[src/rtl/enc_8b10b_tx.sv]
// Registered 8b/10b encoder: 5b/6b + 3b/4b with running-disparity tracking,
// K-character validation and optional K28.5 idle insertion. One symbol per cycle.
module enc_8b10b_tx #(
    parameter logic [7:0] IDLE_CHAR = 8'hBC,
    parameter logic       RD_RESET  = 1'b0
) (
    input  logic       clk,
    input  logic       reset,
    input  logic       ena,
    input  logic       idle_ins,
    input  logic [7:0] datain,
    input  logic       kin,
    input  logic       rdforce,
    input  logic       rdin,
    output logic       valid,
    output logic [9:0] dataout,
    output logic       kerr,
    output logic       rdout
);

    // 6b data codes for RD- in abcdei order (MSB = a).
    function automatic logic [5:0] code6_neg(input logic [4:0] x);
        case (x)
            5'd0:  code6_neg = 6'b100111;  5'd1:  code6_neg = 6'b011101;
            5'd2:  code6_neg = 6'b101101;  5'd3:  code6_neg = 6'b110001;
            5'd4:  code6_neg = 6'b110101;  5'd5:  code6_neg = 6'b101001;
            5'd6:  code6_neg = 6'b011001;  5'd7:  code6_neg = 6'b111000;
            5'd8:  code6_neg = 6'b111001;  5'd9:  code6_neg = 6'b100101;
            5'd10: code6_neg = 6'b010101;  5'd11: code6_neg = 6'b110100;
            5'd12: code6_neg = 6'b001101;  5'd13: code6_neg = 6'b101100;
            5'd14: code6_neg = 6'b011100;  5'd15: code6_neg = 6'b010111;
            5'd16: code6_neg = 6'b011011;  5'd17: code6_neg = 6'b100011;
            5'd18: code6_neg = 6'b010011;  5'd19: code6_neg = 6'b110010;
            5'd20: code6_neg = 6'b001011;  5'd21: code6_neg = 6'b101010;
            5'd22: code6_neg = 6'b011010;  5'd23: code6_neg = 6'b111010;
            5'd24: code6_neg = 6'b110011;  5'd25: code6_neg = 6'b100110;
            5'd26: code6_neg = 6'b010110;  5'd27: code6_neg = 6'b110110;
            5'd28: code6_neg = 6'b001110;  5'd29: code6_neg = 6'b101110;
            5'd30: code6_neg = 6'b011110;  default: code6_neg = 6'b101011;
        endcase
    endfunction

    // 4b codes seen with RD- going into the 3b/4b stage, fghj order (MSB = f).
    function automatic logic [3:0] code4_neg(input logic [2:0] y, input logic is_k,
                                             input logic alt7);
        case (y)
            3'd0:    code4_neg = 4'b1011;
            3'd1:    code4_neg = is_k ? 4'b0110 : 4'b1001;
            3'd2:    code4_neg = is_k ? 4'b1010 : 4'b0101;
            3'd3:    code4_neg = 4'b1100;
            3'd4:    code4_neg = 4'b1101;
            3'd5:    code4_neg = is_k ? 4'b0101 : 4'b1010;
            3'd6:    code4_neg = is_k ? 4'b1001 : 4'b0110;
            default: code4_neg = alt7 ? 4'b0111 : 4'b1110;
        endcase
    endfunction

    logic       r_valid;
    logic [9:0] r_dataout;
    logic       r_kerr;
    logic       r_rd;

    logic       w_encode;
    logic [7:0] w_byte;
    logic       w_kreq;
    logic       w_k_legal;
    logic       w_is_k;
    logic       w_kerr;
    logic       w_rd_start;
    logic [5:0] w_6b_neg;
    logic [5:0] w_6b;
    logic       w_6b_unbal;
    logic       w_rd_mid;
    logic       w_alt7;
    logic [3:0] w_4b_neg;
    logic [3:0] w_4b;
    logic       w_4b_unbal;
    logic       w_rd_end;
    logic [9:0] w_code;

    // NOTE: every combinational output gets a default first so no path can infer a latch.
    always_comb begin
        w_encode   = ena | idle_ins;
        w_byte     = ena ? datain : IDLE_CHAR;
        w_kreq     = ena ? kin : 1'b1;
        w_k_legal  = (w_byte[4:0] == 5'd28) ||
                     (w_byte == 8'hF7) || (w_byte == 8'hFB) ||
                     (w_byte == 8'hFD) || (w_byte == 8'hFE);
        w_is_k     = w_kreq & w_k_legal;
        w_kerr     = w_kreq & ~w_k_legal;
        w_rd_start = rdforce ? rdin : r_rd;

        w_6b_neg   = (w_is_k && w_byte[4:0] == 5'd28) ? 6'b001111 : code6_neg(w_byte[4:0]);
        w_6b_unbal = ($countones(w_6b_neg) != 3);
        // D7 is balanced yet still alternates with RD, so it complements like an unbalanced code.
        w_6b       = (w_rd_start && (w_6b_unbal || w_6b_neg == 6'b111000)) ? ~w_6b_neg : w_6b_neg;
        w_rd_mid   = w_rd_start ^ w_6b_unbal;

        w_alt7     = w_is_k ||
                     (!w_rd_mid && (w_byte[4:0] == 5'd17 || w_byte[4:0] == 5'd18 ||
                                    w_byte[4:0] == 5'd20)) ||
                     ( w_rd_mid && (w_byte[4:0] == 5'd11 || w_byte[4:0] == 5'd13 ||
                                    w_byte[4:0] == 5'd14));
        w_4b_neg   = code4_neg(w_byte[7:5], w_is_k, w_alt7);
        w_4b_unbal = ($countones(w_4b_neg) != 2);
        // K codes always take the complementary column at RD+, neutral ones included.
        w_4b       = (w_rd_mid && (w_is_k || w_4b_unbal || w_4b_neg == 4'b1100)) ? ~w_4b_neg : w_4b_neg;
        w_rd_end   = w_rd_mid ^ w_4b_unbal;

        w_code     = '0;
        for (int i = 0; i < 6; i++) w_code[i]     = w_6b[5-i];
        for (int i = 0; i < 4; i++) w_code[6 + i] = w_4b[3-i];
    end

    // NOTE: sequential state uses non-blocking assignments so every register samples pre-edge values.
    always_ff @(posedge clk or posedge reset) begin
        if (reset) begin
            r_valid   <= 1'b0;
            r_dataout <= '0;
            r_kerr    <= 1'b0;
            r_rd      <= RD_RESET;
        end else begin
            r_valid <= w_encode;
            if (w_encode) begin
                r_dataout <= w_code;
                r_kerr    <= w_kerr;
                r_rd      <= w_rd_end;
            end
        end
    end

    assign valid   = r_valid;
    assign dataout = r_dataout;
    assign kerr    = r_kerr;
    assign rdout   = r_rd;

endmodule

[config.mk]
export PLATFORM = ihp-sg13g2
export DESIGN_NAME = enc_8b10b_tx
export DESIGN_NICKNAME = d
export VERILOG_FILES = /design/src/rtl/enc_8b10b_tx.sv
export SDC_FILE = /design/constraint.sdc
export NUM_CORES = 1
export LEC_CHECK = 0
export BUFFER_PORTS_ARGS = -buffer_cell sg13g2_buf_1
export CAP_MARGIN = 15
export CORE_MARGIN = 35
export CORE_UTILIZATION = 60
export CTS_CLUSTER_DIAMETER = 30
export DETAILED_ROUTE_END_ITERATION = 6
export HOLD_SLACK_MARGIN = 0.12
export PLACE_DENSITY = 0.84
export SLEW_MARGIN = 20
export SYNTH_ARGS = -nofsm -noshare
export SYNTH_HDL_FRONTEND = slang
export SYNTH_SLANG_ARGS = --single-unit
[constraint.sdc]
create_clock -name clk -period 2.6 [get_ports clk]
set_input_delay 0.52 -clock clk [delete_from_list [all_inputs] [get_ports clk]]
set_output_delay 0.52 -clock clk [all_outputs]
set_load 0.02 [all_outputs]
==> flow_summary.json, run 1 <==
{
  "outcome": "completed",
  "synth_seq_cells": 13,
  "tapCellCount": 0,
  "yosysMostFrequentCell": "o21ai_1",
  "cpMaxStageDelayCell": "xnor2_1",
  "setup_ws_ns": 0.449,
  "dr.first_iter.drc_count": 148,
  "yosysSeqAreaShare_pct": 25.2,
  "seq_power_share_pct": 53.2,
  "p_leak_uw": 0.0854,
  "ys.flop_type": "dfrbpq_1",
  "drt-metal2-wl_um": 3250,
  "postCtsSetupRepairBufs": 0,
  "required_ns": 2.67,
  "fmax_mhz": 465,
  "synth_area_leaders": "dfrbpq_1 (25%), o21ai_1 (8.6%), mux2_1 (7.2%), a21oi_1 (6.1%), nor2_1 (5.2%)",
  "p_sw_uw": 194,
  "io_pins": 28,
  "pwr-share-comb_pct": 36.3,
  "p_per_area_nw_per_um2": 231,
  "period_minus_slack_ns": 2.15,
  "syn_area_um2": 2530,
  "drive_gt1_share_pct": 1.67,
  "routed_wirelength_um": 5690,
  "hpwl_um": 4780,
  "min_path_cells": 2,
  "ir_drop_v": 0.00184,
  "placed_area_um2": 2730,
  "finalHoldViolations": 0,
  "num-nets-final": 255,
  "die_h_um": 135,
  "num_vias": 1555,
  "crit_type": "primary input to register",
  "grt_usage_pct": 4.24,
  "start_kind": "primary input",
  "intPower_uw": 442,
  "rows": 16,
  "clock_sinks": 13,
  "grt_pass1_vias": 1436,
  "yosysTopAreaCell": "dfrbpq_1",
  "synth-warning-count": 1,
  "multi_input_area_um2": 1710,
  "synthCells": 202,
  "first_pass_iters": 4,
  "dieArea_um2": 18200,
  "regArea_um2": 637,
  "hp-class": "register to register",
  "synth_nets": 217,
  "die_w_um": 135,
  "cts_tree": "done",
  "setup_viol": 0,
  "via_per_inst": 6.51,
  "pwr-share-clk_pct": 10.5,
  "wire_per_inst_um": 23.8,
  "drv_fanout": 0,
  "drt.antenna.violating_nets": 0,
  "switching_share_pct": 30.5,
  "diodes": 0,
  "clk_pin_slew_worst_paths_ns": 0.08,
  "r2r_cells": 7,
  "tightest_slew_ns": 0.311,
  "netlist_top_cells_count": "o21ai_1 (24), nor2_1 (18), a21oi_1 (17), nand2_1 (17), dfrbpq_1 (13)",
  "worstPathMaxFanout": 8,
  "grt-ovfl-total": 0,
  "metal4WireLength_um": 223,
  "final_area_um2": 2760,
  "max-cap-violations": 0,
  "root_buffer": "buf_2",
  "metal3_length_um": 2220,
  "start_util_pct": 64.6,
  "ctsResizeCount": 0,
  "synthDistinctLibCells": 27,
  "p_total_uw": 637,
  "slew_headroom_pct": 87.6,
  "final_util_pct": 70.4,
  "nFillCells": 205,
  "antenna_found_initial": 0,
  "io_buffers": 27,
  "crit_path_frequent_cell": "buf_1",
  "drcViolationCount": 0,
  "endpoint_kind": "register",
  "cts.path.max_buffers": 2,
  "grt_pass1_wl_um": 8980,
  "cts_inserted_buffers": 3,
  "postCtsHoldBufs": 0,
  "pre_cts_slack_ns": 0.311,
  "cp.arrival_ns": 2.22,
  "layout_worst_path_cycle_share_pct": 82.7,
  "grt_max_degree": 9,
  "area_growth_pct": 8.96,
  "fin_setup_tns_ns": 0,
  "gp_congestion": 0.482,
  "synth.top_cell.area_share_pct": 25.2,
  "insertion_delay_ns": 0.18,
  "syn_avg_cell_area_um2": 12.5,
  "drv_slew": 0,
  "core_area_um2": 3920,
  "htreeDepth": 1,
  "grt_setup_unrepaired": "false",
  "finClkSkew_ns": 0.00811,
  "cpPeakStageDelay_ns": 0.24,
  "crit_chain": "buf_1 -> buf_1 -> buf_1 -> nor2_1 -> nand3_1 -> nand3_1 -> or2_1 -> a22oi_1 -> xnor2_1 -> mux2_1 -> a21oi_2"
}
[routing by layer]
layer	share of wire [%]	global-route usage (%)
Metal2	57	11.8
Metal4	3.9	0.100
Metal5	0	0
Metal3	39	5.74
[cells by family (layout without fill, tap and decap cells)]
logic type,after synthesis,after routing,synth area share (%)
AOI/OAI and AO/OA,57,57,23.2
xor gates and xnor gates,11,11,6.31
buffers and inverters,22,59,7.46
DFF,13,13,25.2
muxes,10,10,7.17
and+or+nand+nor,89,89,30.8
[per-stage QoR]
step                      hold slack [ns]  instances
after floorplan                     0.322        202
final                               0.296        239
after detailed placement            0.275        235
after global placement              0.273        235
after CTS                           0.296        239
after global routing                0.322        239
[worst paths after layout]
kind                            start    endpoint  slack, ns
max in group asynchronous       reset  dataout[4]       1.64
max reg2reg                     rdout  dataout[6]       1.38
min in group asynchronous       reset  dataout[3]       0.66
min                        dataout[9]  dataout[9]       0.30
min reg2reg                dataout[9]  dataout[9]       0.30
max                         datain[2]  dataout[7]       0.45
[critical path, delay by kind of cell]
family	cells	cell delay [ns]
AOI/OAI and AO/OA	2	0.24
xor gates and xnor gates	1	0.24
buffers and inverters	3	0.45
muxes	1	0.22
and+or+nand+nor	4	0.58
[sequential cells by signal (all words and copies together) (netlist names)]
signal,count
dataout,10
kerr,1
rdout,1
valid,1
[cells in the final DEF, fill, tap and decap left out, drive strengths merged, types with 4 or more instances in the layout]
cell type,count
or2,6
and2,6
nand2b,9
nor2,18
a221oi,8
nor3,9
nor2b,4
buf,49
dfrbpq,13
nand2,17
a21o,4
o21ai,24
xnor2,9
nand3,10
a21oi,18
inv,10
mux2,10
[layout make-up]
class / count / share of cell area, %
multi-input combinational: 167 / 61.8
sequential: 13 / 23.1
timing repair buffer: 46 / 12.1
inverter: 9 / 1.78
clock buffer: 3 / 0.987
clock inverter: 1 / 0.197
[power by group through the flow]
| stage | logic (µW) | clock network [µW] | registers (µW) |
|---|---|---|---|
| floorplan | 140 | 0 | 370 |
| global placement | 225 | 0 | 343 |
| detailed placement | 233 | 0 | 344 |
| CTS | 234 | 66.1 | 339 |
| global route | 252 | 75.4 | 341 |
| finish | 231 | 66.8 | 339 |
Note: power is estimated with default switching activity, not from simulation.
==> run 2, diff against run 1 <==
--- a/config.mk
+++ b/config.mk
@@ -8,11 +8,11 @@
 export BUFFER_PORTS_ARGS = -buffer_cell sg13g2_buf_1
 export CAP_MARGIN = 15
 export CORE_MARGIN = 35
-export CORE_UTILIZATION = 60
+export CORE_UTILIZATION = 58
 export CTS_CLUSTER_DIAMETER = 30
 export DETAILED_ROUTE_END_ITERATION = 6
 export HOLD_SLACK_MARGIN = 0.12
-export PLACE_DENSITY = 0.84
+export PLACE_DENSITY = 0.82
 export SLEW_MARGIN = 20
 export SYNTH_ARGS = -nofsm -noshare
 export SYNTH_HDL_FRONTEND = slang
==> constraint.sdc (replaced) <==
create_clock -name clk -period 2.22 [get_ports clk]
set_input_delay 0.444 -clock clk [delete_from_list [all_inputs] [get_ports clk]]
set_output_delay 0.444 -clock clk [all_outputs]
set_load 0.02 [all_outputs]
==> run 2 against run 1 <==
First-iteration DRC count down 7.4%. Die area up 1.7%. Cell area up 0.86%. Critical path depth unchanged. Worst setup slack worse by 0.21 ns. Total power up 16%. Sequential cell count unchanged. Largest cell class unchanged. Highest routed layer unchanged.
==> flow_summary.json, run 2 (synthesized netlist as in run 1, its figures left out) <==
{
  "rrSetupSlack_ns": 0.99,
  "routed_wirelength_um": 5790,
  "grt_pass1_vias": 1564,
  "p_leak_uw": 0.0854,
  "diodes": 0,
  "num_vias": 1616,
  "hpwl_um": 5020,
  "finalHoldViolations": 0,
  "grt-ovfl-total": 0,
  "required_ns": 2.27,
  "max-cap-violations": 0,
  "setup_viol": 0,
  "dr.first_iter.drc_count": 137,
  "fin_setup_tns_ns": 0,
  "root_buffer": "buf_2",
  "tightest_slew_ns": 0.293,
  "finClkSkew_ns": 0.00153,
  "r2r_end": "dataout[6]",
  "period_minus_slack_ns": 1.98,
  "clock_sinks": 13,
  "ctsResizeCount": 0,
  "final_cell_mix": "buf_1 (48), o21ai_1 (24), nor2_1 (18), nand2_1 (17), a21oi_1 (17)",
  "tapCellCount": 0,
  "drv_slew": 0,
  "io_buffers": 27,
  "setup_ws_ns": 0.243,
  "dieArea_um2": 18500,
  "pre_cts_slack_ns": 0.0911,
  "hp-class": "register to register",
  "r2r-start": "rdout",
  "drive_gt1_share_pct": 2.07,
  "grt_setup_unrepaired": "false",
  "worstPathMaxFanout": 8,
  "drcViolationCount": 0,
  "wire_per_inst_um": 23.9,
  "ir_drop_v": 0.000985,
  "outcome": "completed",
  "start_kind": "primary input",
  "die_w_um": 136,
  "endpoint_kind": "register",
  "p_per_area_nw_per_um2": 267,
  "final_common_cell": "buf_1",
  "postCtsHoldBufs": 0,
  "rows": 16,
  "slew_headroom_pct": 88.3,
  "die_h_um": 136,
  "io_pins": 28,
  "htreeDepth": 1,
  "min_path_cells": 2,
  "crit_type": "primary input to register",
  "grt_usage_pct": 4.31,
  "drv_fanout": 0,
  "cp.arrival_ns": 2.03,
  "num-nets-final": 258,
  "start_util_pct": 63.6,
  "largest_reg_flops": 10,
  "grt_pass1_wl_um": 9440,
  "worstHoldStart": "dataout[9]",
  "clk_pin_slew_worst_paths_ns": 0.07,
  "whs_endpoint": "dataout[9]",
  "fmax_mhz": 506,
  "cts_inserted_buffers": 3,
  "area_growth_pct": 9.89,
  "cts_tree": "done",
  "layout_worst_path_cycle_share_pct": 89.0,
  "gp_congestion": 0.518,
  "cts.path.max_buffers": 2,
  "first_pass_iters": 4,
  "drt.antenna.violating_nets": 0,
  "grt_max_degree": 9,
  "insertion_delay_ns": 0.16,
  "antenna_found_initial": 0,
  "via_per_inst": 6.68,
  "postCtsSetupRepairBufs": 0,
  "core_area_um2": 3980,
  "r2r_cells": 7
}
run 2: cell count changes in the layout (fill, tap and decap cells not counted), sizes merged:
| cell | previous run | this run |
|---|---|---|
| buf | 49 | 52 |
run 2: final cells by class:
cell class | instances | area [µm²]
clock buffers | 3 | 27.2
clock inverters | 1 | 5.44
fillers | 213 | 1200
inverters | 9 | 49.0
multi-input cells | 167 | 1710
flip-flops and latches | 13 | 637
repair buffers | 49 | 357
run 2: critical path, stage by stage:
cell,delay (ns)
buf_1,0.12
buf_1,0.19
buf_1,0.18
a21oi_1,0.10
or3_1,0.19
and2_1,0.11
mux2_1,0.12
a221oi_1,0.12
buf_1,0.21
xnor2_1,0.13
a21o_1,0.12
run 2: where the power goes:
| group | internal (µW) | total (µW) | switching, µW |
|---|---|---|---|
| combinational | 111 | 274 | 163 |
| sequential | 381 | 397 | 16.8 |
| clock | 28.4 | 70.0 | 41.5 |
run 2: worst max-delay path by stage:
stage	start	slack, ns	endpoint
2_1_floorplan	datain[0]	0.41	dataout[7]
5_1_grt	datain[0]	0.13	dataout[7]
6_report	datain[3]	0.24	dataout[5]
4_1_cts	datain[3]	0.26	dataout[5]
3_3_place_gp	datain[3]	0.18	dataout[7]
3_5_place_dp	datain[3]	0.09	dataout[5]
run 2: stage by stage:
stage          power (µW)  instances  instance area [µm²]  util, %  hold WS [ns]
3_5_place_dp          680        238                 2750     69.1         0.283
6_report              741        242                 2780     69.9         0.298
5_1_grt               788        242                 2780     69.9         0.324
3_3_place_gp          668        238                 2750     69.1         0.271
2_1_floorplan         597        202                 2530        -         0.322
4_1_cts               746        242                 2780     69.9         0.302
run 2: metal layers:
metal	vias to the layer above	routed length (µm)	global-route usage [%]
Metal2	730	2830	10.8
Metal5	-	0	0
Metal4	0	445	0.272
Metal1	800	-	-
Metal3	86	2520	6.64
